This design was run with modified .lib files in place of the original ASAP7 PDK's. Gate delays, capacitances and power were changed (see the excerpt below), so these are not the results of the original ASAP7. The PDK's .lef, .gds and wire RC files are unchanged.

==> config.mk <==
export PLATFORM = asap7
export DESIGN_NAME = ps2_key_tracker
export DESIGN_NICKNAME = d
export VERILOG_FILES = /design/src/rtl/ps2_key_tracker.sv
export SDC_FILE = /design/constraint.sdc
export NUM_CORES = 1
export LEC_CHECK = 0
export ABC_AREA = 1
export BC_NLDM_LIB_FILES = /design/modified/asap7sc7p5t_AO_RVT_FF_nldm_211120.lib /design/modified/asap7sc7p5t_INVBUF_RVT_FF_nldm_220122.lib /design/modified/asap7sc7p5t_OA_RVT_FF_nldm_211120.lib /design/modified/asap7sc7p5t_SIMPLE_RVT_FF_nldm_211120.lib /design/modified/asap7sc7p5t_SEQ_RVT_FF_nldm_220123.lib
export BUFFER_PORTS_ARGS = -buffer_cell BUFx2_ASAP7_75t_R
export CAP_MARGIN = 20
export CORE_ASPECT_RATIO = 1.1
export CORE_MARGIN = 1
export CORE_UTILIZATION = 67
export CORNER = BC
export CTS_BUF_LIST = BUFx4_ASAP7_75t_R
export DETAILED_ROUTE_END_ITERATION = 7
export HOLD_SLACK_MARGIN = 15.0
export PLACE_DENSITY = 0.95
export SLEW_MARGIN = 20
export SYNTH_ARGS = -nofsm -noshare
export SYNTH_HDL_FRONTEND = slang
export SYNTH_SLANG_ARGS = --single-unit
==> constraint.sdc <==
# times in ps, capacitances in fF
create_clock -name clk -period 633 [get_ports clk]
set_input_delay 94.95 -clock clk [delete_from_list [all_inputs] [get_ports clk]]
set_output_delay 94.95 -clock clk [all_outputs]
set_load 5 [all_outputs]
==> src/rtl/ps2_key_tracker.sv <==
// PS/2 scan-code parser: pops bytes from the receiver, decodes make/break/E0 sequences,
// tracks held keys and counts distinct presses. TYPEMATIC_EVT_EN makes repeats emit events.
module ps2_key_tracker #(
    parameter int MAX_HELD = 4,
    parameter int CNT_W    = 8,
    parameter int HC_W     = 3
) (
    input  logic             clk,
    input  logic             rst,
    input  logic             ready,
    input  logic [7:0]       data,
    output logic             nextdata_n,
    output logic             evt_valid,
    output logic [7:0]       evt_code,
    output logic             evt_ext,
    output logic             evt_break,
    output logic             evt_repeat,
    output logic [CNT_W-1:0] press_count,
    output logic [HC_W-1:0]  held_count,
    output logic [7:0]       last_code,
    output logic             last_ext,
    output logic             table_full,
    output logic [1:0]       dbg_state
);

    localparam int IDX_W = (MAX_HELD > 1) ? $clog2(MAX_HELD) : 1;
    localparam logic [CNT_W-1:0] CNT_ONE = 1;
    localparam logic [HC_W-1:0]  HC_ONE  = 1;

    typedef enum logic [1:0] {ST_IDLE, ST_EXT, ST_BRK, ST_EXT_BRK} state_t;

    // Handshake: a byte is taken on an edge with ready=1 and nextdata_n=1; that edge
    // drives nextdata_n low for exactly one cycle, so the receiver pops once per byte.
    state_t             state_q, state_d;
    logic               nextdata_n_q, nextdata_n_d;
    logic               evt_valid_q, evt_valid_d;
    logic [7:0]         evt_code_q, evt_code_d;
    logic               evt_ext_q, evt_ext_d;
    logic               evt_break_q, evt_break_d;
    logic [CNT_W-1:0]   press_count_q, press_count_d;
    logic [HC_W-1:0]    held_count_q, held_count_d;
    logic [7:0]         last_code_q, last_code_d;
    logic               last_ext_q, last_ext_d;
    logic               table_full_q, table_full_d;
    logic [MAX_HELD-1:0] tbl_valid_q, tbl_valid_d;
    logic [MAX_HELD-1:0] tbl_ext_q, tbl_ext_d;
    logic [7:0]         tbl_code_q [MAX_HELD];
    logic [7:0]         tbl_code_d [MAX_HELD];
`ifdef TYPEMATIC_EVT_EN
    logic               evt_repeat_q, evt_repeat_d;
`endif

    logic             accept;
    logic             key_ext;
    logic             is_break;
    logic             hit;
    logic             free;
    logic [IDX_W-1:0] hit_idx;
    logic [IDX_W-1:0] free_idx;

    assign accept   = ready && nextdata_n_q;
    assign key_ext  = (state_q == ST_EXT) || (state_q == ST_EXT_BRK);
    assign is_break = (state_q == ST_BRK) || (state_q == ST_EXT_BRK);

    // Lookup uses pre-edge table contents; descending scan leaves the lowest free slot.
    always_comb begin
        hit      = 1'b0;
        free     = 1'b0;
        hit_idx  = '0;
        free_idx = '0;
        for (int i = MAX_HELD - 1; i >= 0; i--) begin
            if (!tbl_valid_q[i]) begin
                free     = 1'b1;
                free_idx = i[IDX_W-1:0];
            end
            if (tbl_valid_q[i] && (tbl_ext_q[i] == key_ext) && (tbl_code_q[i] == data)) begin
                hit     = 1'b1;
                hit_idx = i[IDX_W-1:0];
            end
        end
    end

    always_comb begin
        state_d       = state_q;
        nextdata_n_d  = ~accept;
        evt_valid_d   = 1'b0;
        evt_code_d    = evt_code_q;
        evt_ext_d     = evt_ext_q;
        evt_break_d   = evt_break_q;
        press_count_d = press_count_q;
        held_count_d  = held_count_q;
        last_code_d   = last_code_q;
        last_ext_d    = last_ext_q;
        table_full_d  = table_full_q;
        tbl_valid_d   = tbl_valid_q;
        tbl_ext_d     = tbl_ext_q;
        tbl_code_d    = tbl_code_q;
`ifdef TYPEMATIC_EVT_EN
        evt_repeat_d  = evt_repeat_q;
`endif
        if (accept) begin
            if (data == 8'hE0) begin
                state_d = is_break ? ST_EXT_BRK : ST_EXT;
            end else if (data == 8'hF0) begin
                state_d = key_ext ? ST_EXT_BRK : ST_BRK;
            end else begin
                state_d = ST_IDLE;
                if (is_break) begin
                    evt_valid_d = 1'b1;
                    evt_code_d  = data;
                    evt_ext_d   = key_ext;
                    evt_break_d = 1'b1;
`ifdef TYPEMATIC_EVT_EN
                    evt_repeat_d = 1'b0;
`endif
                    if (hit) begin
                        tbl_valid_d[hit_idx] = 1'b0;
                        held_count_d         = held_count_q - HC_ONE;
                    end
                end else if (hit) begin
`ifdef TYPEMATIC_EVT_EN
                    evt_valid_d  = 1'b1;
                    evt_code_d   = data;
                    evt_ext_d    = key_ext;
                    evt_break_d  = 1'b0;
                    evt_repeat_d = 1'b1;
`endif
                end else begin
                    evt_valid_d   = 1'b1;
                    evt_code_d    = data;
                    evt_ext_d     = key_ext;
                    evt_break_d   = 1'b0;
`ifdef TYPEMATIC_EVT_EN
                    evt_repeat_d  = 1'b0;
`endif
                    press_count_d = press_count_q + CNT_ONE;
                    last_code_d   = data;
                    last_ext_d    = key_ext;
                    if (free) begin
                        tbl_valid_d[free_idx] = 1'b1;
                        tbl_ext_d[free_idx]   = key_ext;
                        tbl_code_d[free_idx]  = data;
                        held_count_d          = held_count_q + HC_ONE;
                    end else begin
                        table_full_d = 1'b1;
                    end
                end
            end
        end
    end

    always_ff @(posedge clk or negedge rst) begin
        if (!rst) begin
            state_q       <= ST_IDLE;
            nextdata_n_q  <= 1'b1;
            evt_valid_q   <= 1'b0;
            evt_code_q    <= 8'h00;
            evt_ext_q     <= 1'b0;
            evt_break_q   <= 1'b0;
            press_count_q <= '0;
            held_count_q  <= '0;
            last_code_q   <= 8'h00;
            last_ext_q    <= 1'b0;
            table_full_q  <= 1'b0;
            tbl_valid_q   <= '0;
            tbl_ext_q     <= '0;
            for (int i = 0; i < MAX_HELD; i++) tbl_code_q[i] <= 8'h00;
`ifdef TYPEMATIC_EVT_EN
            evt_repeat_q  <= 1'b0;
`endif
        end else begin
            state_q       <= state_d;
            nextdata_n_q  <= nextdata_n_d;
            evt_valid_q   <= evt_valid_d;
            evt_code_q    <= evt_code_d;
            evt_ext_q     <= evt_ext_d;
            evt_break_q   <= evt_break_d;
            press_count_q <= press_count_d;
            held_count_q  <= held_count_d;
            last_code_q   <= last_code_d;
            last_ext_q    <= last_ext_d;
            table_full_q  <= table_full_d;
            tbl_valid_q   <= tbl_valid_d;
            tbl_ext_q     <= tbl_ext_d;
            tbl_code_q    <= tbl_code_d;
`ifdef TYPEMATIC_EVT_EN
            evt_repeat_q  <= evt_repeat_d;
`endif
        end
    end

    assign nextdata_n  = nextdata_n_q;
    assign evt_valid   = evt_valid_q;
    assign evt_code    = evt_code_q;
    assign evt_ext     = evt_ext_q;
    assign evt_break   = evt_break_q;
    assign press_count = press_count_q;
    assign held_count  = held_count_q;
    assign last_code   = last_code_q;
    assign last_ext    = last_ext_q;
    assign table_full  = table_full_q;
    assign dbg_state   = state_q;
`ifdef TYPEMATIC_EVT_EN
    assign evt_repeat  = evt_repeat_q;
`else
    assign evt_repeat  = 1'b0;
`endif

endmodule
==> asap7_excerpts/config.mk <==
# From asap7/config.mk (excerpt)
# The design's config.mk overrides what is set with ?=.
export DONT_USE_CELLS          = *x1p*_ASAP7* *xp*_ASAP7*
export DONT_USE_CELLS          += SDF* ICG*
export IO_PLACER_H             ?= M4
export IO_PLACER_V             ?= M5
export PLACE_DENSITY ?= 0.60
export MIN_ROUTING_LAYER       ?= M2
export MIN_CLK_ROUTING_LAYER   ?= M4
export MAX_ROUTING_LAYER       ?= M7
==> asap7_excerpts/tech.lef <==
# From asap7/lef/asap7_tech_1x_201209.lef (excerpt)
LAYER M1
  TYPE ROUTING ;
  DIRECTION VERTICAL ;
  PITCH 0.036 ;
  WIDTH 0.018 ;
END M1
LAYER M2
  TYPE ROUTING ;
  DIRECTION HORIZONTAL ;
  WIDTH 0.018 ;
  PITCH 0.045 0.036 ;
END M2
LAYER M3
  TYPE ROUTING ;
  DIRECTION VERTICAL ;
  PITCH 0.036 ;
  WIDTH 0.018 ;
END M3
LAYER M4
  TYPE ROUTING ;
  DIRECTION HORIZONTAL ;
  PITCH 0.048 ;
  WIDTH 0.024 ;
END M4
LAYER M5
  TYPE ROUTING ;
  DIRECTION VERTICAL ;
  PITCH 0.048 ;
  WIDTH 0.024 ;
END M5
LAYER M6
  TYPE ROUTING ;
  DIRECTION HORIZONTAL ;
  PITCH 0.064 ;
  WIDTH 0.032 ;
END M6
LAYER M7
  TYPE ROUTING ;
  DIRECTION VERTICAL ;
  PITCH 0.064 ;
  WIDTH 0.032 ;
  TYPE ROUTING ;
  DIRECTION VERTICAL ;
END M7
# From asap7/lef/asap7sc7p5t_28_R_1x_220121a.lef (excerpt)
SITE asap7sc7p5t
  CLASS CORE ;
  SIZE 0.054 BY 0.270 ;
END asap7sc7p5t
==> asap7_excerpts/setRC.tcl <==
# From asap7/setRC.tcl (excerpt)
# Resistance in kohm and capacitance in fF, per um of wire. Final timing uses extracted values instead.
set_layer_rc -layer M2 -resistance 4.62311E-02 -capacitance 1.84542E-01
set_layer_rc -layer M3 -resistance 3.63251E-02 -capacitance 1.53955E-01
set_layer_rc -layer M4 -resistance 2.03083E-02 -capacitance 1.89434E-01
set_layer_rc -layer M5 -resistance 1.93005E-02 -capacitance 1.71593E-01
set_layer_rc -layer M6 -resistance 1.18619E-02 -capacitance 1.76146E-01
set_layer_rc -layer M7 -resistance 1.25311E-02 -capacitance 1.47030E-01
set_wire_rc -signal -resistance 3.23151E-02 -capacitance 1.73323E-01
set_wire_rc -clock -resistance 5.13971E-02 -capacitance 1.44549E-01
==> asap7_excerpts/modified/cells.lib <==
/* Modified .lib (not the original ASAP7 values) */
/* Excerpt of the modified library that the flow read. Cells: for some kinds of gate, the type with
   the most total area after synthesis of the first run. Some cells of the worst setup path after
   layout of the first run are included. Delay tables are given for some arcs of that path, cut to
   the rows and columns near its slews and loads. Of an arc's conditions, only those that set its
   delay on the path are kept. The other tables are samples, cut to their first index points. All
   files have the units and conditions of the first. Other cells, attributes and tables are omitted.
   */
/* /design/modified/asap7sc7p5t_AO_RVT_FF_nldm_211120.lib (modified) */
library (asap7sc7p5t_AO_RVT_FF_nldm_211120) {
  delay_model : table_lookup;
  capacitive_load_unit (1,ff);
  leakage_power_unit : "1pW";
  time_unit : "1ps";
  voltage_unit : "1V";
  input_threshold_pct_fall : 50;
  input_threshold_pct_rise : 50;
  nom_voltage : 0.77;
  output_threshold_pct_fall : 50;
  output_threshold_pct_rise : 50;
  slew_lower_threshold_pct_fall : 10;
  slew_lower_threshold_pct_rise : 10;
  slew_upper_threshold_pct_fall : 90;
  slew_upper_threshold_pct_rise : 90;
  lu_table_template (delay_template_7x7_x1) {
    variable_1 : input_net_transition;
    variable_2 : total_output_net_capacitance;
  }
  power_lut_template (power_template_7x7_x1) {
    variable_1 : input_transition_time;
    variable_2 : total_output_net_capacitance;
  }
  cell (AO21x1_ASAP7_75t_R) {
    area : 0.08748;
    leakage_power () {
      value : 99.2383;
    }
    pin (Y) {
      direction : output;
      function : "(A1 * A2) + (B)";
      timing () {
        related_pin : "B";
        timing_sense : positive_unate;
        timing_type : combinational;
        when : "(!A1 * A2)";
        cell_fall (delay_template_7x7_x1) {
          index_1 ("5, 10, 20");
          index_2 ("0.72, 1.44");
          values ( \
            "14.3865, 16.4821", \
            "15.4567, 17.554", \
            "17.4617, 19.5799" \
          );
        }
      }
      internal_power () {
        related_pin : "B";
        when : "(!A1 * !A2)";
        rise_power (power_template_7x7_x1) {
          index_1 ("5, 10, 20");
          index_2 ("0.72, 1.44, 2.88");
          values ( \
            "0.104633, 0.109555, 0.113824", \
            "0.0996089, 0.103659, 0.108078", \
            "0.0966672, 0.100339, 0.105005" \
          );
        }
      }
    }
    pin (A1) {
      direction : input;
      capacitance : 0.458806;
      rise_capacitance : 0.458806;
      fall_capacitance : 0.452582;
    }
    pin (A2) {
      direction : input;
      capacitance : 0.469288;
      rise_capacitance : 0.469288;
      fall_capacitance : 0.469161;
    }
    pin (B) {
      direction : input;
      capacitance : 0.469503;
      rise_capacitance : 0.463845;
      fall_capacitance : 0.469503;
    }
  }
}
/* /design/modified/asap7sc7p5t_INVBUF_RVT_FF_nldm_220122.lib (modified) */
library (asap7sc7p5t_INVBUF_RVT_FF_nldm_211120) {
  lu_table_template (delay_template_7x7_x1) {
    variable_1 : input_net_transition;
    variable_2 : total_output_net_capacitance;
  }
  cell (BUFx3_ASAP7_75t_R) {
    area : 0.08748;
    pin (Y) {
      direction : output;
      function : "A";
      timing () {
        related_pin : "A";
        timing_sense : positive_unate;
        timing_type : combinational;
        cell_rise (delay_template_7x7_x1) {
          index_1 ("160, 320");
          index_2 ("11.52, 23.04, 46.08");
          values ( \
            "55.3764, 69.3965, 97.491", \
            "65.7832, 79.9605, 107.803" \
          );
        }
      }
    }
    pin (A) {
      direction : input;
      capacitance : 0.52707;
      rise_capacitance : 0.526958;
      fall_capacitance : 0.52707;
    }
  }
  cell (BUFx6f_ASAP7_75t_R) {
    area : 0.1458;
    leakage_power () {
      value : 469.674;
    }
    pin (Y) {
      direction : output;
      function : "A";
    }
    pin (A) {
      direction : input;
      capacitance : 1.0132;
      rise_capacitance : 1.0132;
      fall_capacitance : 1.01051;
    }
  }
  cell (INVx1_ASAP7_75t_R) {
    area : 0.04374;
    leakage_power () {
      value : 70.451;
    }
    pin (Y) {
      direction : output;
      function : "!A";
    }
    pin (A) {
      direction : input;
      capacitance : 0.492276;
      rise_capacitance : 0.492248;
      fall_capacitance : 0.492276;
    }
  }
  cell (INVx2_ASAP7_75t_R) {
    area : 0.05832;
    pin (Y) {
      direction : output;
      function : "!A";
      timing () {
        related_pin : "A";
        timing_sense : negative_unate;
        timing_type : combinational;
        cell_rise (delay_template_7x7_x1) {
          index_1 ("80, 160");
          index_2 ("11.52, 23.04");
          values ( \
            "43.7175, 63.605", \
            "59.2612, 85.9445" \
          );
        }
      }
    }
    pin (A) {
      direction : input;
      capacitance : 0.950724;
      rise_capacitance : 0.950033;
      fall_capacitance : 0.950724;
    }
  }
}
/* /design/modified/asap7sc7p5t_OA_RVT_FF_nldm_211120.lib (modified) */
library (asap7sc7p5t_OA_RVT_FF_nldm_211120) {
  lu_table_template (delay_template_7x7_x1) {
    variable_1 : input_net_transition;
    variable_2 : total_output_net_capacitance;
  }
  cell (OAI21x1_ASAP7_75t_R) {
    area : 0.11664;
    leakage_power () {
      value : 244.504;
    }
    pin (Y) {
      direction : output;
      function : "(!A1 * !A2) + (!B)";
      timing () {
        related_pin : "A1";
        timing_sense : negative_unate;
        timing_type : combinational;
        cell_rise (delay_template_7x7_x1) {
          index_1 ("5, 10, 20");
          index_2 ("0.72, 1.44, 2.88");
          values ( \
            "9.53012, 11.925, 16.5587", \
            "11.4119, 13.7692, 18.4171", \
            "14.5524, 17.4681, 22.4469" \
          );
        }
      }
    }
    pin (A1) {
      direction : input;
      capacitance : 1.1029;
      rise_capacitance : 1.1029;
      fall_capacitance : 1.09018;
    }
    pin (A2) {
      direction : input;
      capacitance : 0.960239;
      rise_capacitance : 0.959073;
      fall_capacitance : 0.960239;
    }
    pin (B) {
      direction : input;
      capacitance : 1.22721;
      rise_capacitance : 1.22666;
      fall_capacitance : 1.22721;
    }
  }
}
/* /design/modified/asap7sc7p5t_SIMPLE_RVT_FF_nldm_211120.lib (modified) */
library (asap7sc7p5t_SIMPLE_RVT_FF_nldm_250407) {
  lu_table_template (delay_template_7x7) {
    variable_1 : input_net_transition;
    variable_2 : total_output_net_capacitance;
  }
  power_lut_template (power_template_7x7) {
    variable_1 : input_transition_time;
    variable_2 : total_output_net_capacitance;
  }
  cell (AND2x2_ASAP7_75t_R) {
    area : 0.08748;
    cell_leakage_power : 186.435;
    leakage_power () {
      value : 186.435;
    }
    pin (Y) {
      direction : output;
      function : "(A * B)";
      timing () {
        related_pin : "A";
        timing_sense : positive_unate;
        timing_type : combinational;
        cell_rise (delay_template_7x7) {
          index_1 ("5, 10, 20");
          index_2 ("1.44, 2.88");
          values ( \
            "17.5918, 20.604", \
            "18.766, 21.7753", \
            "20.8615, 23.8868" \
          );
        }
      }
    }
    pin (A) {
      direction : input;
      capacitance : 0.412835;
      rise_capacitance : 0.412835;
      fall_capacitance : 0.404592;
    }
    pin (B) {
      direction : input;
      capacitance : 0.421218;
      rise_capacitance : 0.420581;
      fall_capacitance : 0.421218;
    }
  }
  cell (NAND2x1_ASAP7_75t_R) {
    area : 0.08748;
    cell_leakage_power : 103.692;
    leakage_power () {
      value : 103.692;
    }
    pin (Y) {
      direction : output;
      function : "(!A) + (!B)";
    }
    pin (A) {
      direction : input;
      capacitance : 0.938713;
      rise_capacitance : 0.938713;
      fall_capacitance : 0.90942;
    }
    pin (B) {
      direction : input;
      capacitance : 0.940078;
      rise_capacitance : 0.938678;
      fall_capacitance : 0.940078;
    }
  }
  cell (NAND2x2_ASAP7_75t_R) {
    area : 0.1458;
    pin (Y) {
      direction : output;
      function : "(!A) + (!B)";
      timing () {
        related_pin : "B";
        timing_sense : negative_unate;
        timing_type : combinational;
        cell_fall (delay_template_7x7) {
          index_1 ("10, 20, 40");
          index_2 ("2.88, 5.76");
          values ( \
            "10.9716, 15.0398", \
            "13.5445, 18.7387", \
            "16.6569, 23.5573" \
          );
        }
      }
    }
    pin (A) {
      direction : input;
      capacitance : 1.82621;
      rise_capacitance : 1.82621;
      fall_capacitance : 1.77149;
    }
    pin (B) {
      direction : input;
      capacitance : 1.93293;
      rise_capacitance : 1.92962;
      fall_capacitance : 1.93293;
    }
  }
  cell (NOR2x1_ASAP7_75t_R) {
    area : 0.08748;
    cell_leakage_power : 96.7918;
    leakage_power () {
      value : 96.7918;
    }
    pin (Y) {
      direction : output;
      function : "(!A * !B)";
      internal_power () {
        related_pin : "B";
        rise_power (power_template_7x7) {
          index_1 ("5, 10");
          index_2 ("0.72, 1.44");
          values ( \
            "0.431255, 0.441221", \
            "0.420174, 0.428439" \
          );
        }
      }
    }
    pin (A) {
      direction : input;
      capacitance : 0.926024;
      rise_capacitance : 0.894838;
      fall_capacitance : 0.926024;
    }
    pin (B) {
      direction : input;
      capacitance : 0.938561;
      rise_capacitance : 0.938561;
      fall_capacitance : 0.936895;
    }
  }
  cell (NOR3x1_ASAP7_75t_R) {
    area : 0.16038;
    pin (Y) {
      direction : output;
      function : "(!A * !B * !C)";
      timing () {
        related_pin : "B";
        timing_sense : negative_unate;
        timing_type : combinational;
        cell_fall (delay_template_7x7) {
          index_1 ("10, 20, 40");
          index_2 ("1.44, 2.88, 5.76");
          values ( \
            "14.4707, 18.8264, 27.3099", \
            "18.0633, 22.6557, 31.1755", \
            "23.1761, 29.1419, 38.9437" \
          );
        }
      }
    }
    pin (A) {
      direction : input;
      capacitance : 1.21995;
      rise_capacitance : 1.21995;
      fall_capacitance : 1.21594;
    }
    pin (B) {
      direction : input;
      capacitance : 1.18702;
      rise_capacitance : 1.14514;
      fall_capacitance : 1.18702;
    }
    pin (C) {
      direction : input;
      capacitance : 1.15362;
      rise_capacitance : 1.10718;
      fall_capacitance : 1.15362;
    }
  }
  cell (OR4x1_ASAP7_75t_R) {
    area : 0.10206;
    cell_leakage_power : 133.166;
    leakage_power () {
      value : 133.166;
    }
    pin (Y) {
      direction : output;
      function : "(A) + (B) + (C) + (D)";
      timing () {
        related_pin : "A";
        timing_sense : positive_unate;
        timing_type : combinational;
        cell_rise (delay_template_7x7) {
          index_1 ("5, 10");
          index_2 ("0.72, 1.44, 2.88");
          values ( \
            "11.9822, 14.4562, 19.096", \
            "13.6943, 16.1713, 20.8246" \
          );
        }
      }
    }
    pin (A) {
      direction : input;
      capacitance : 0.624084;
      rise_capacitance : 0.624084;
      fall_capacitance : 0.622611;
    }
    pin (B) {
      direction : input;
      capacitance : 0.582963;
      rise_capacitance : 0.572037;
      fall_capacitance : 0.582963;
    }
    pin (C) {
      direction : input;
      capacitance : 0.581717;
      rise_capacitance : 0.569683;
      fall_capacitance : 0.581717;
    }
    pin (D) {
      direction : input;
      capacitance : 0.598921;
      rise_capacitance : 0.585836;
      fall_capacitance : 0.598921;
    }
  }
  cell (TIEHIx1_ASAP7_75t_R) {
    area : 0.04374;
    cell_leakage_power : 2.13617;
    leakage_power () {
      value : 2.13617;
    }
    pin (H) {
      direction : output;
      function : "1";
    }
  }
  cell (XOR2x2_ASAP7_75t_R) {
    area : 0.16038;
    cell_leakage_power : 307.554;
    leakage_power () {
      value : 307.554;
    }
    pin (Y) {
      direction : output;
      function : "(A * !B) + (!A * B)";
      timing () {
        related_pin : "A";
        timing_sense : non_unate;
        timing_type : combinational;
        cell_rise (delay_template_7x7) {
          index_1 ("5, 10, 20");
          index_2 ("1.44, 2.88, 5.76");
          values ( \
            "35.4411, 39.4075, 46.1596", \
            "37.6923, 41.6651, 48.4159", \
            "41.6076, 45.5837, 52.3387" \
          );
        }
      }
    }
    pin (A) {
      direction : input;
      capacitance : 0.756828;
      rise_capacitance : 0.698226;
      fall_capacitance : 0.756828;
    }
    pin (B) {
      direction : input;
      capacitance : 0.822122;
      rise_capacitance : 0.822122;
      fall_capacitance : 0.817152;
    }
  }
}
/* /design/modified/asap7sc7p5t_SEQ_RVT_FF_nldm_220123.lib (modified) */
library (asap7sc7p5t_SEQ_RVT_FF_nldm_220123) {
  lu_table_template (delay_template_7x7) {
    variable_1 : input_net_transition;
    variable_2 : total_output_net_capacitance;
  }
  power_lut_template (passive_power_template_7x1) {
    variable_1 : input_transition_time;
  }
  cell (DFFASRHQNx1_ASAP7_75t_R) {
    area : 0.37908;
    leakage_power () {
      value : 444.263;
    }
    pin (QN) {
      direction : output;
      function : "IQN";
      timing () {
        related_pin : "CLK";
        timing_sense : non_unate;
        timing_type : rising_edge;
        cell_fall (delay_template_7x7) {
          index_1 ("20, 40");
          index_2 ("11.52, 23.04");
          values ( \
            "74.7373, 101.887", \
            "78.8091, 105.992" \
          );
        }
      }
    }
    pin (CLK) {
      direction : input;
      capacitance : 0.437742;
      rise_capacitance : 0.437742;
      fall_capacitance : 0.437573;
      internal_power () {
        when : "(!D * !RESETN * !SETN * !QN)";
        rise_power (passive_power_template_7x1) {
          index_1 ("5, 10");
          values ( \
            "0.311085, 0.306584" \
          );
        }
      }
    }
    pin (D) {
      direction : input;
      capacitance : 0.542383;
      rise_capacitance : 0.542383;
      fall_capacitance : 0.539845;
    }
    pin (RESETN) {
      direction : input;
      capacitance : 0.698531;
      rise_capacitance : 0.698531;
      fall_capacitance : 0.696264;
    }
    pin (SETN) {
      direction : input;
      capacitance : 1.01308;
      rise_capacitance : 1.01104;
      fall_capacitance : 1.01308;
    }
    ff (IQN,IQNN) {
      clear : "!SETN";
      clocked_on : "CLK";
      next_state : "!D";
      preset : "!RESETN";
    }
  }
}
The following results are with the modified .lib, not the original.
## Word-level counts from Yosys, hierarchy flattened

Cells that the tools add are included.
W data, S select, Z words.

- $add $sub $neg: 3
- Multiply operators: 0
- Div/mod/pow operators: 0
- Magnitude comparators: 6
- Equal/unequal tests: 15
- Shift-type cells: 0
- Multiplexer cells: 47
- Bitwise logic cells: 10
- Reduce and logical (&&, ||, !) cells: 20

Operators with widths:

| cell | number |
|---|---|
| $bwmux W32 | 1 |
| $eq A8 B8 Y1 | 4 |
| $mux W8 | 3 |
| $mux W2 | 11 |
| $mux W1 | 20 |
| $reduce_and A6 Y1 | 3 |
| $demux W8 S2 | 1 |
| $eq A8 B8 Y1 const B | 2 |
| $mux W4 | 4 |
| $logic_and A1 B1 Y1 | 12 |
| $mux W3 | 4 |
| $add A8 B1 Y8 const B | 1 |
| $lt A2 B3 Y1 const B | 2 |
| $not A1 Y1 | 6 |
| $reduce_and A5 Y1 | 1 |
| $and A4 B4 Y4 | 1 |
| $bwmux W4 | 1 |
| $demux W1 S2 | 2 |
| $eq A1 B1 Y1 | 4 |
| $eq A2 B2 Y1 const B | 2 |
| $ge A2 B1 Y1 const B | 2 |
| $not A4 Y4 | 1 |
| $or A4 B4 Y4 | 1 |
| $reduce_and A4 Y1 | 1 |
| 10 further kinds | 11 |

- Bits in registers: 75
- Latch bits: 0
- Memory bits (writable): 0
- Bits in read-only memories: 0
- Input bits: 11
- Output and inout bits: 36
- Logic and storage cells: 118
- Memories: 0

## Longest topological paths before layout

Gate-level depths: netlist of the first run.

- Depth in word-level cells: 17
- Gate-level depth with buffers: 14
- Mapped depth without buffers: 12

## Least setup slack after synthesis of the first run

Ideal clock, no wire load.

- Path kind: input to register
- From: input data[2]
- To: register tbl_code_q[1] (netlist bit)
- Setup time: 15.7 ps
- Arrival time: 297.9 ps
- Required time: 617.3 ps
- Path slack: 319.4 ps
- Cell stages on the path: 11
- Path buffers: 3
- Cells stage by stage: BUFx6f > XNOR2x1 > NOR2x1 > AND2x2 > AOI22x1 > NAND2x2 > NOR2x2 > BUFx12f > BUFx6f > AO21x1 > OAI21x1

- Cells in the longest elaborated chain, start to end: 8
- Elaborated cells between the ends (all ways): 18
- Classes of those cells: eq/ne (6); mux (4); bitwise (3); reduce/logical (5)

Ends and longest elaborated chain:

| element | line | source |
|---|---|---|
| from (decl) | 11 | `input logic [7:0] data,` |
| $eq A8 B8 Y1 | 76 | `if (tbl_valid_q[i] && (tbl_ext_q[i] == key_ext) && (tbl_code_q[i] == data)) begin` |
| $logic_and A1 B1 Y1 | 76 |  |
| $mux W1 (4 in a row) | 76 |  |
| $not A1 Y1 (no source line) | n/a |  |
| $reduce_and A6 Y1 (no source line) (*) | n/a |  |
| to (signal assigned) | 185 | `tbl_code_q <= tbl_code_d;` |
| to (decl) | 47 | `logic [7:0] tbl_code_q [MAX_HELD];` |

Every way passes the cells marked *; elsewhere a longest branch is shown, timed or not.
A chain may end at the register's enable or synchronous reset.

## Final worst setup path of the first run

- From: register state_q[0], in the netlist dbg_state[0]
- To: register last_code_q[6], in the netlist last_code[6]

- Cells in the longest elaborated chain, start to end: 11
- Elaborated cells between the ends (all ways): 24
- Classes of those cells: eq/ne (7); mux (4); bitwise (2); reduce/logical (11)

Ends and longest elaborated chain:

| element | line | source |
|---|---|---|
| from (decl) | 34 | `state_t state_q, state_d;` |
| from (signal assigned) | 172 | `state_q <= state_d;` |
| $eq A2 B1 Y1 / $eq A2 B2 Y1 (equally long branches) | 62, 63 |  |
| $logic_or A1 B1 Y1 | 62 | `assign key_ext = (state_q == ST_EXT) \|\| (state_q == ST_EXT_BRK);` |
| $eq A1 B1 Y1 | 76 |  |
| $logic_and A1 B1 Y1 (2 in a row) | 76 |  |
| $mux W1 (4 in a row) | 76 |  |
| $not A1 Y1 (no source line) | n/a |  |
| $reduce_and A5 Y1 (no source line) (*) | n/a |  |
| to (signal assigned) | 180 | `last_code_q <= last_code_d;` |
| to (decl) | 42 | `logic [7:0] last_code_q, last_code_d;` |

Marked as above.

## Use of the excerpt's cells after synthesis of the first run

Instances and area:

| library cell | number | total area (um^2) |
|---|---|---|
| DFFASRHQNx1 | 75 | 28.431 |
| AO21x1 | 54 | 4.724 |
| NOR2x1 | 52 | 4.549 |
| NAND2x1 | 50 | 4.374 |
| INVx1 | 80 | 3.499 |
| OAI21x1 | 27 | 3.149 |
| XOR2x2 | 15 | 2.406 |
| AND2x2 | 15 | 1.312 |
| BUFx6f | 7 | 1.021 |
| NOR3x1 | 5 | 0.802 |
| NAND2x2 | 4 | 0.583 |
| BUFx3 | 5 | 0.437 |
| INVx2 | 6 | 0.350 |
| OR4x1 | 2 | 0.204 |
| TIEHIx1 | 1 | 0.044 |
| types not in the excerpt (17) | 124 | 15.732 |
| all cells | 522 | 71.617 |

## Worst setup path after layout of the first run, arc by arc

Extracted parasitics: loads include the wires, and delays are computed at the effective capacitance, not at the whole load.

- Path kind: register to register
- Launch clock arrival: 63.2 ps

Arcs:

| library cell | arc | edge in and out | input wire delay (ps) | slew at the input (ps) | output load (fF) | arc delay (ps) | output arrival (ps) |
|---|---|---|---|---|---|---|---|
| DFFASRHQNx1 | CLK -> QN | rise -> fall | 0.0 | 22.6 | 15.13 | 82.2 | 145.5 |
| INVx2 | A -> Y | fall -> rise | 1.7 | 88.0 | 11.61 | 44.9 | 192.1 |
| AOI22x1 | B1 -> Y | rise -> fall | 1.1 | 58.6 | 1.12 | 13.8 | 207.0 |
| NAND2x1 | B -> Y | fall -> rise | 0.1 | 18.7 | 1.60 | 17.3 | 224.4 |
| NOR3x1 | B -> Y | rise -> fall | 0.2 | 24.1 | 2.01 | 21.0 | 245.6 |
| AOI22x1 | A1 -> Y | fall -> rise | 0.2 | 25.3 | 5.25 | 25.6 | 271.4 |
| NAND2x2 | B -> Y | rise -> fall | 0.5 | 38.5 | 3.13 | 16.9 | 288.7 |
| NOR2x2 | B -> Y | fall -> rise | 0.4 | 22.6 | 40.00 | 61.1 | 350.2 |
| BUFx3 | A -> Y | rise -> rise | 30.0 | 186.9 | 21.81 | 69.0 | 449.2 |
| NOR2x1 | B -> Y | rise -> fall | 1.9 | 68.7 | 0.61 | 15.7 | 466.7 |
| AO21x1 | B -> Y | fall -> fall | 0.0 | 18.9 | 0.76 | 17.3 | 484.1 |

- Arrival time: 484.2 ps
- Required time: 692.8 ps
- Path slack: 208.6 ps

The following results are with the modified .lib, not the original.
==> results of run 1 <==
==> layer usage <==
| layer | global-route usage [%] | up-vias | share of wire, % |
|---|---|---|---|
| M4 | 2.54 | 37 | 14 |
| M1 | - | 1777 | - |
| M6 | 0 | 0 | 0 |
| M5 | 2.61 | 0 | 2.5 |
| M2 | 25.5 | 2610 | 30 |
| M3 | 23.9 | 367 | 53 |
| M7 | 0 | - | 0 |
==> kinds of logic (layout without fill, tap and decap cells) <==
family / Yosys count / after routing / share of synthesized area (%)
AOI/OAI and AO/OA: 153 / 153 / 24.2
xor gates and xnor gates: 30 / 30 / 6.96
buffers and inverters: 115 / 150 / 10.0
DFF: 75 / 75 / 39.7
other: 2 / 76 / 0.122
and+or+nand+nor: 147 / 147 / 19.0
==> area by class of cell <==
type | instances | share of cell area, %
multi-input combinational | 330 | 45.5
sequential | 75 | 36.0
clock buffer | 10 | 1.29
inverter | 87 | 4.97
tie | 76 | 4.21
timing repair buffer | 47 | 4.38
clock inverter | 6 | 0.739
tap | 78 | 2.88
==> flip-flops by register name, summed over array words and instances, names as in the netlist, 2 cells and up <==
name / cells
tbl_code_q: 32
dbg_state: 2
last_code: 8
evt_code: 8
tbl_ext_q: 4
tbl_valid_q: 4
press_count: 8
held_count: 3
==> cells in the final DEF, fill, tap and decap left out <==
| cell | n |
|---|---|
| OR4x1 | 2 |
| OR2x2 | 1 |
| BUFx3 | 2 |
| TIEHIx1 | 75 |
| AO21x1 | 54 |
| AND4x1 | 1 |
| OA21x2 | 4 |
| BUFx2 | 45 |
| NAND2x2 | 4 |
| NOR2x1 | 52 |
| AND2x2 | 15 |
| INVx3 | 2 |
| NAND3x1 | 1 |
| INVx2 | 6 |
| XNOR2x2 | 3 |
| INVx6 | 1 |
| AO31x2 | 2 |
| NOR2x2 | 1 |
| AND3x1 | 15 |
| INVx5 | 3 |
| BUFx4 | 10 |
| INVx1 | 80 |
| NOR3x1 | 5 |
| XOR2x2 | 15 |
| AOI21x1 | 40 |
| NAND2x1 | 50 |
| XNOR2x1 | 12 |
| AOI22x1 | 22 |
| OAI21x1 | 27 |
| AOI211x1 | 4 |
| INVx4 | 1 |
| TIELOx1 | 1 |
| DFFASRHQNx1 | 75 |
==> metrics by stage <==
stage / instances / setup WS, ps / total power, mW / util, % / instance area, um2
2_1_floorplan: 596 / 319 / 0.566 / - / 74.9
3_3_place_gp: 693 / 189 / 0.605 / 74.7 / 77.3
3_5_place_dp: 693 / 181 / 0.614 / 74.7 / 77.3
4_1_cts: 709 / 226 / 0.699 / 76.3 / 79.0
5_1_grt: 709 / 194 / 0.728 / 76.3 / 79.0
6_report: 709 / 209 / 0.700 / 76.3 / 79.0
==> report_power, final <==
| part | internal (mW) | total (mW) | leakage (nW) | switching (mW) |
|---|---|---|---|---|
| sequential | 0.230 | 0.287 | 20.7 | 0.0576 |
| combinational | 0.120 | 0.325 | 47.7 | 0.205 |
| clock | 0.0274 | 0.0877 | 2.36 | 0.0603 |
==> worst max-delay path: cells and delay by family, from the launching register on <==
kind / cells / cell delay [ps]
AOI/OAI and AO/OA: 3 / 57
buffers and inverters: 2 / 114
DFF: 1 / 82
and+or+nand+nor: 5 / 132
==> path summary, 6_finish.rpt <==
| path | start | to | cells after the start |
|---|---|---|---|
| max | dbg_state[0] | last_code[6] | 10 |
| min | press_count[1] | press_count[1] | 1 |
| max reg2reg | dbg_state[0] | last_code[6] | 10 |
| min reg2reg | press_count[1] | press_count[1] | 1 |
| max in group asynchronous | rst | tbl_code_q[31] | 2 |
| min in group asynchronous | rst | press_count[5] | 1 |
==> reports/metrics.yaml, run 1 <==
worstPathRequired_ps: 693
wl_per_cell_um: 1.89
dr_wl_m4_um: 191
cts_made_buffers: 9
clk_latency_ps: 64
ys_ff_latch: 75
ir_worst_vdd_v: 0.00463
synth_area_um2: 71.6
htreeDepth: 3
max_freq_mhz: 2360
grt_max_degree: 52
max_stage_delay_ps: 82
syn2layout_area_growth_pct: 10.2
io_buffers: 45
place_congestion: 0.614
cp-end-kind: "register"
die_h_um: 12.8
finalHoldViolations: 0
cellLeakagePower_nw: 70.7
layout_min_cycle_time_ps: 424
cts_root_buffer: "BUFx4"
fin_crit_sh_pct: 67.0
dieArea_um2: 152
multi_input_area_um2: 35.9
syn_avg_cell_area_um2: 0.137
antenna_cells: 0
async_flop_share_pct: 100
grt_pass1_vias: 4440
cts_tree: "done"
final_net_count: 637
yosysMostFrequentCell: "INVx1"
cts_resized: 0
outcome: "completed"
hold_class: "reg2reg"
crit_chain: "INVx2, AOI22x1, NAND2x1, NOR3x1, AOI22x1, NAND2x2, NOR2x2, BUFx3, NOR2x1, AO21x1"
grtUsageTotal_pct: 11.1
cts_sinks: 75
drive_above_1_share_pct: 18.2
vias_per_cell: 6.76
critPathMostFrequentCell: "AOI22x1"
cellPowerDensity_nw_per_um2: 8870
path_clk_slew_ps: 23
core-area_um2: 103
synth_warnings: 1
synthTopCellsByCount: "80 x INVx1, 75 x DFFASRHQNx1, 54 x AO21x1"
cts_hold_buf: 0
wl_m2_um: 404
drv_slew: 0
regToRegSetupSlack_ps: 209
firstDrtPassIters: 4
routed_wirelength_um: 1340
dr_wl_m3_um: 707
seq_area_um2: 28.4
finClkSkew_ps: 4.01
pin_count: 47
synth_seq_area_share_pct: 39.7
start_util_pct: 69.2
drt_iter0_drc: 193
fin_setup_tns_ps: 0
worstSetupPathType: "reg2reg"
synthTopCellsByArea: "DFFASRHQNx1 40%, AO21x1 6.6%, AOI21x1 6.5%"
synthCells: 522
grt_pass1_wl_um: 2160
route.detailed.drc: 0
netlist.top_cell.by_area: "DFFASRHQNx1"
tightest_slew_ps: 187
fillCellCount: 466
dominantRegCellSynth: "DFFASRHQNx1"
rows: 39
synthDistinctLibCells: 32
hpwl_um: 982
cp-start-kind: "register"
fp.dieW_um: 11.9
hold_ws_ps: 39.3
max_slew_margin_pct: 41.6
critPathSlowestCell: "DFFASRHQNx1"
synth_top_cell_area_share_pct: 39.7
vias: 4791
grt-ovfl-total: 0
path_max_fanout: 51
finalSetupViolCount: 0
cp.arrival_ps: 484
postCtsSetupBuffers: 0
cts_buffer_depth: 2
drtAntennaViolNets: 0
grt_setup_unrepaired: "false"
max-cap-violations: 0
Power figures use the tool's default switching activity.
==> run 2: changes to the inputs <==
--- a/config.mk
+++ b/config.mk
@@ -11,12 +11,12 @@
 export CAP_MARGIN = 20
 export CORE_ASPECT_RATIO = 1.1
 export CORE_MARGIN = 1
-export CORE_UTILIZATION = 67
+export CORE_UTILIZATION = 56
 export CORNER = BC
 export CTS_BUF_LIST = BUFx4_ASAP7_75t_R
 export DETAILED_ROUTE_END_ITERATION = 7
 export HOLD_SLACK_MARGIN = 15.0
-export PLACE_DENSITY = 0.95
+export PLACE_DENSITY = 0.86
 export SLEW_MARGIN = 20
 export SYNTH_ARGS = -nofsm -noshare
 export SYNTH_HDL_FRONTEND = slang
==> constraint.sdc (replaced) <==
# times in ps, capacitances in fF
create_clock -name clk -period 380 [get_ports clk]
set_input_delay 57 -clock clk [delete_from_list [all_inputs] [get_ports clk]]
set_output_delay 57 -clock clk [all_outputs]
set_load 5 [all_outputs]
The following results are with the modified .lib, not the original.
==> run 2 against run 1 <==
Compared with the run above:
- total power grew 67%
- sequential share of layout area shrank 0.52 points
- design area rose by 1.5%
- combinational power increased by 71%
- clock skew shrank 0.32 ps
- highest routed layer unchanged
- global-route usage is 1.1 points lower
- critical path depth unchanged
- utilization down 12 points
- count of clock-buffer cells in the layout decreased by 1
- critical path type unchanged
- first-iteration DRC count fell by 70%
- clock power up 63%
- register-to-register slack worse by 170 ps
==> reports/metrics.yaml, run 2 (synthesis gave the netlist of run 1 again) <==
place_ws_ps: 30.0  # -151 ps
path_max_fanout: 19  # -63%
clk_latency_ps: 65  # about the same
grt-ovfl-total: 0  # unchanged
start_util_pct: 57.4  # -12 points
cp-end-kind: "register"
power_switching_uw: 539  # +67%
drive_above_1_share_pct: 19.5  # +1.3 points
routed_wirelength_um: 1410  # +5.1%
max-cap-violations: 0  # unchanged
finClkSkew_ps: 3.70  # -0.318 ps
wl_per_cell_um: 1.93  # +2.5%
setup_ws_ps: 43.0  # -166 ps
cts_buffer_depth: 2  # unchanged
outcome: "completed"
drv_slew: 0  # unchanged
wl_m2_um: 445  # +10%
postCtsSetupBuffers: 0  # unchanged
cts_tree: "done"
grt_pass1_wl_um: 2300  # +6.3%
core-area_um2: 125  # +21%
dr_wl_m4_um: 180  # -5.8%
cellPowerDensity_nw_per_um2: 14600  # +64%
cellLeakagePower_nw: 72.1  # +1.9%
largest_reg_flops: 32  # unchanged
finalSetupViolCount: 0  # unchanged
fin_setup_tns_ps: 0  # unchanged
max_slew_margin_pct: 51.3  # +9.7 points
dr_wl_m3_um: 743  # +5.1%
tightest_slew_ps: 156  # -31.1 ps
vias_per_cell: 6.74  # -0.20%
max_freq_mhz: 2970  # +26%
pin_count: 47  # unchanged
fillCellCount: 584  # +25%
hold_class: "in2reg"
fp.dieW_um: 12.8  # +7.8%
die_h_um: 13.9  # +7.9%
fin_crit_sh_pct: 88.7  # +22 points
htreeDepth: 3  # unchanged
place_congestion: 0.616  # +0.24%
final_net_count: 647  # +1.6%
top_register: "tbl_code_q"
cts_resized: 0  # unchanged
p_sw_share_pct: 46.2  # about the same
route.detailed.drc: 0  # unchanged
hpwl_um: 1070  # +8.6%
grt_setup_unrepaired: "false"
drtAntennaViolNets: 0  # unchanged
layout_min_cycle_time_ps: 337  # -87.4 ps
worstPathRequired_ps: 430  # -263 ps
final_cell_mix: "80 x INVx1, 75 x DFFASRHQNx1, 75 x TIEHIx1, 54 x AO21x1, 52 x NOR2x1"
cp-start-kind: "register"
cts_root_buffer: "BUFx4"
finalHoldViolations: 0  # unchanged
cts_hold_buf: 0  # unchanged
vias: 4903  # +2.3%
grt_max_degree: 38  # -27%
cts_sinks: 75  # unchanged
grt_pass1_vias: 4576  # +3.1%
firstDrtPassIters: 3  # -1
rows: 43  # +10%
antenna_cells: 0  # unchanged
seq_area_um2: 28.4  # unchanged
internal-power_uw: 627  # +66%
cp.arrival_ps: 387  # -97 ps
io_buffers: 45  # unchanged
multi_input_area_um2: 35.9  # unchanged
drt_iter0_drc: 57  # -70%
power.share.combinational_pct: 47.6  # +1.2 points
reg2regPathDepth: 10  # unchanged
dieArea_um2: 177  # +16%
worstSetupPathType: "reg2reg"
layout_commonest_cell: "INVx1"
pwr-share-clk_pct: 12.3  # -0.2 points
ir_worst_vdd_v: 0.00902  # +95%
grtUsageTotal_pct: 10.1  # -1.1 points
seqPwrFrac_pct: 40.1  # -0.9 points
syn2layout_area_growth_pct: 11.9
cts_made_buffers: 9  # unchanged
path_clk_slew_ps: 24  # about the same
holdPathStages: 3  # +2
-- run 2: routing by layer --
layer	global-route usage (%)	vias up	part of all wire [%]
M1	-	1795	-
M2	22.0	2680	32
M3	21.8	378	53
M4	2.95	50	13
M5	2.34	0	2.6
M6	0	0	0
M7	0	-	0
-- run 2: power groups by stage --
stage	registers, mW	clock network, mW	logic [mW]
finish	0.467	0.143	0.555
global route	0.474	0.154	0.585
CTS	0.467	0.144	0.555
detailed placement	0.475	0	0.553
global placement	0.473	0	0.542
floorplan	0.460	0	0.482
-- run 2: worst max-delay path, stage by stage (launching register included) --
cell and delay (ps):
DFFASRHQNx1 66, BUFx3 40, AOI22x1 13, NAND2x1 13, NOR3x1 20, AOI22x1 17, NAND2x2 22, NOR2x2 38
BUFx3 50, AO21x1 23, OAI21x1 7
-- run 2: final cells by class --
class | count | area share, %
clock buffers | 9 | 1.15
clock inverters | 7 | 0.783
inverters | 87 | 4.90
multi-input cells | 330 | 44.9
flip-flops and latches | 75 | 35.5
well taps | 86 | 3.13
tie cells | 76 | 4.15
repair buffers | 57 | 5.55
-- run 2: final timing paths --
| path | startpoint | end | slack, ps |
|---|---|---|---|
| max in group asynchronous | rst | tbl_valid_q[0] | 267 |
| min in group asynchronous | rst | press_count[6] | 22 |
| min | ready | nextdata_n | 19 |
| min reg2reg | press_count[1] | press_count[1] | 40 |
| max reg2reg | dbg_state[0] | tbl_code_q[26] | 43 |
| max | dbg_state[0] | tbl_code_q[26] | 43 |
-- run 2: metrics by stage --
step / instance area [um2] / total power [mW] / util [%] / cells / hold WS, ps
2_1_floorplan: 74.9 / 0.942 / - / 596 / 31.7
3_3_place_gp: 78.6 / 1.01 / 63.0 / 711 / 38.1
3_5_place_dp: 78.6 / 1.03 / 63.0 / 711 / 39.6
4_1_cts: 80.1 / 1.17 / 64.2 / 727 / 17.6
5_1_grt: 80.1 / 1.21 / 64.2 / 727 / 15.8
6_report: 80.1 / 1.17 / 64.2 / 727 / 18.6
==> run 3: changes to the inputs <==
--- a/config.mk
+++ b/config.mk
@@ -5,13 +5,12 @@
 export SDC_FILE = /design/constraint.sdc
 export NUM_CORES = 1
 export LEC_CHECK = 0
-export ABC_AREA = 1
 export BC_NLDM_LIB_FILES = /design/modified/asap7sc7p5t_AO_RVT_FF_nldm_211120.lib /design/modified/asap7sc7p5t_INVBUF_RVT_FF_nldm_220122.lib /design/modified/asap7sc7p5t_OA_RVT_FF_nldm_211120.lib /design/modified/asap7sc7p5t_SIMPLE_RVT_FF_nldm_211120.lib /design/modified/asap7sc7p5t_SEQ_RVT_FF_nldm_220123.lib
 export BUFFER_PORTS_ARGS = -buffer_cell BUFx2_ASAP7_75t_R
 export CAP_MARGIN = 20
 export CORE_ASPECT_RATIO = 1.1
 export CORE_MARGIN = 1
-export CORE_UTILIZATION = 56
+export CORE_UTILIZATION = 55
 export CORNER = BC
 export CTS_BUF_LIST = BUFx4_ASAP7_75t_R
 export DETAILED_ROUTE_END_ITERATION = 7
The following results are with the modified .lib, not the original.
==> run 3 against run 2 <==
Compared with the run above:
- non-clock buffer count decreased by 9
- combinational power shrank 32%
- setup slack lost 8.2 ps
- register-to-register slack worse by 8 ps
- via count fell by 26%
- largest power group is now sequential cells
- utilization is 0.70 points higher
- largest cell class is now flip-flops and latches
- critical path type unchanged
==> reports/metrics.yaml, run 3 <==
internal-power_uw: 597  # -4.7%
syn2layout_area_growth_pct: 14.2
yosysMostFrequentCell: "DFFASRHQNx1"
firstDrtPassIters: 3  # unchanged
pwr-share-clk_pct: 15.5  # +3.2 points
largest_reg_flops: 32  # unchanged
cp-end-kind: "register"
cts_sinks: 75  # unchanged
m4_usage_pct: 2.01  # -0.95 points
vias: 3625  # -26%
grt-ovfl-total: 0  # unchanged
drv_slew: 0  # unchanged
final_util_pct: 64.9  # +0.70 points
htreeDepth: 3  # unchanged
finClkSkew_ps: 4.48  # +0.778 ps
syn_avg_cell_area_um2: 0.156  # +14%
routed_wirelength_um: 1020  # -28%
antenna_cells: 0  # unchanged
outcome: "completed"
postCtsSetupBuffers: 0  # unchanged
cellPowerDensity_nw_per_um2: 14700  # +1.1%
max-cap-violations: 0  # unchanged
grt_pass1_wl_um: 1660  # -27%
ys_ff_latch: 75  # unchanged
cp.arrival_ps: 396  # +9 ps
pin_count: 47  # unchanged
start_util_pct: 56.8  # -0.57 points
layout_min_cycle_time_ps: 345  # +8.21 ps
p_sw_share_pct: 39.6  # -6.6 points
wl_per_cell_um: 1.79  # -7.6%
finalSetupViolCount: 0  # unchanged
crit_buf_inv: 0  # -2
synth_area_um2: 58.8  # -18%
synth_seq_area_share_pct: 48.3  # +8.6 points
grtUsageTotal_pct: 8.54  # -1.5 points
synthTopCellsByArea: "DFFASRHQNx1 48%, XOR2x2 8.2%, AO21x1 6.1%"
power.total_uw: 989  # -15%
vias_per_cell: 6.36  # -5.7%
clk_latency_ps: 64  # about the same
io_buffers: 45  # unchanged
max_freq_mhz: 2900  # -2.4%
final_net_count: 498  # -23%
top_register: "tbl_code_q"
cts_tree: "done"
drt_iter0_drc: 69  # +21%
place_ws_ps: 16.1  # -13.9 ps
grt_pass1_vias: 3427  # -25%
gr-usage-m2_pct: 19.5  # -2.5 points
setup_ws_ps: 34.8  # -8.21 ps
dp_cells: 554  # -22%
tightest_slew_ps: 179  # +23.2 ps
final_cell_mix: "75 x DFFASRHQNx1, 75 x TIEHIx1, 45 x INVx1, 45 x BUFx2, 41 x AO21x1"
stdcell_count: 570  # -22%
cts_resized: 0  # unchanged
place_congestion: 0.573  # -6.9%
power.share.combinational_pct: 38.1  # -9.5 points
fin_area_um2: 67.2  # -16%
cts_made_buffers: 9  # unchanged
path_delay_family: "simple AND/OR/NAND/NOR gates"
path_clk_slew_ps: 23  # about the same
placed_cell_area_um2: 65.1  # -17%
worstPathRequired_ps: 431  # about the same
dominantRegCellSynth: "DFFASRHQNx1"
power_switching_uw: 392  # -27%
crit_chain: "XNOR2x1, AND4x1, AO33x2, OR4x2, OR2x2, NAND2x1, OA21x2"
dieArea_um2: 152  # -14%
synth_warnings: 1  # unchanged
path_max_fanout: 18  # -1
ir_worst_vdd_v: 0.00524  # -42%
max_stage_delay_ps: 74  # +8 ps
hold_class: "in2reg"
drtAntennaViolNets: 0  # unchanged
cp-start-kind: "register"
route.detailed.drc: 0  # unchanged
max_slew_margin_pct: 44.1  # -7.2 points
grt_max_degree: 46  # +21%
cellLeakagePower_nw: 67.8  # -5.9%
core-area_um2: 103  # -17%
fin_setup_tns_ps: 0  # unchanged
synthCells: 377  # -28%
fin_crit_sh_pct: 90.8  # +2.2 points
gr-usage-m3_pct: 17.2  # -4.6 points
drive_above_1_share_pct: 31.7  # +12 points
synthDistinctLibCells: 38  # +19%
cts_buffer_depth: 2  # unchanged
synth_top_cell_area_share_pct: 48.3  # +8.6 points
async_flop_share_pct: 100  # unchanged
seqPwrFrac_pct: 46.4  # +6.3 points
top_usage_layer: "M2"
rows: 39  # -9.3%
critPathSlowestCell: "DFFASRHQNx1"
grt_setup_unrepaired: "false"
worstSetupPathType: "reg2reg"
fp.dieW_um: 11.9  # -7.2%
cts_root_buffer: "BUFx4"
hpwl_um: 736  # -31%
die_h_um: 12.8  # -7.3%
synthTopCellsByCount: "75 x DFFASRHQNx1, 45 x INVx1, 41 x AO21x1"
netlist.top_cell.by_area: "DFFASRHQNx1"
cts_hold_buf: 0  # unchanged
finalHoldViolations: 0  # unchanged
hold_ws_ps: 21.6  # +2.92 ps
## run 3: power by group through the flow
| stage | combinational [mW] | sequential (mW) | clock, mW |
|---|---|---|---|
| global route | 0.396 | 0.466 | 0.162 |
| floorplan | 0.332 | 0.450 | 0 |
| detailed placement | 0.376 | 0.467 | 0 |
| global placement | 0.368 | 0.465 | 0 |
| finish | 0.377 | 0.459 | 0.153 |
| CTS | 0.378 | 0.459 | 0.154 |
## run 3: worst paths after layout
check	to	depth (start not counted)	slack (ps)	startpoint
worst max-delay path	tbl_code_q[24]	7	35	dbg_state[0]
worst min-delay path	nextdata_n	3	22	ready
worst max register to register	tbl_code_q[24]	7	35	dbg_state[0]
worst min register to register	evt_break	1	39	evt_break
max in group asynchronous	dbg_state[1]	2	251	rst
min in group asynchronous	press_count[7]	1	32	rst
## run 3: logic make-up (layout without fill, tap and decap cells)
| logic type | count (synthesis) | after routing | share of synthesized area, % |
|---|---|---|---|
| xor+xnor | 44 | 44 | 12.2 |
| buf+inv | 69 | 110 | 8.33 |
| other cells | 2 | 76 | 0.149 |
| simple gates | 114 | 114 | 18.9 |
| flops | 75 | 75 | 48.3 |
| compound gates | 73 | 73 | 12.1 |
## run 3: worst reg2reg max path, stage delays in order (launching register included)
cell	delay [ps]
DFFASRHQNx1	74
XNOR2x1	41
AND4x1	26
AO33x2	31
OR4x2	61
OR2x2	53
NAND2x1	25
OA21x2	22
## run 3: final cells by class
class / count / area [um2]
clock buffer: 10 / 1.02
clock inverter: 6 / 1.11
fill: 487 / 36.3
inverter: 46 / 2.03
multi-input combinational: 231 / 25.4
sequential: 75 / 28.4
tap: 78 / 2.27
tie: 76 / 3.32
timing repair buffer: 48 / 3.60
## run 3: metal layers
| layer | part of all wire, % | wire length, um | vias up |
|---|---|---|---|
| M1 | - | - | 1334 |
| M2 | 33 | 336 | 2002 |
| M3 | 51 | 518 | 257 |
| M4 | 12 | 124 | 32 |
| M5 | 3.8 | 39 | 0 |
| M6 | 0 | 0 | 0 |
| M7 | 0 | 0 | - |
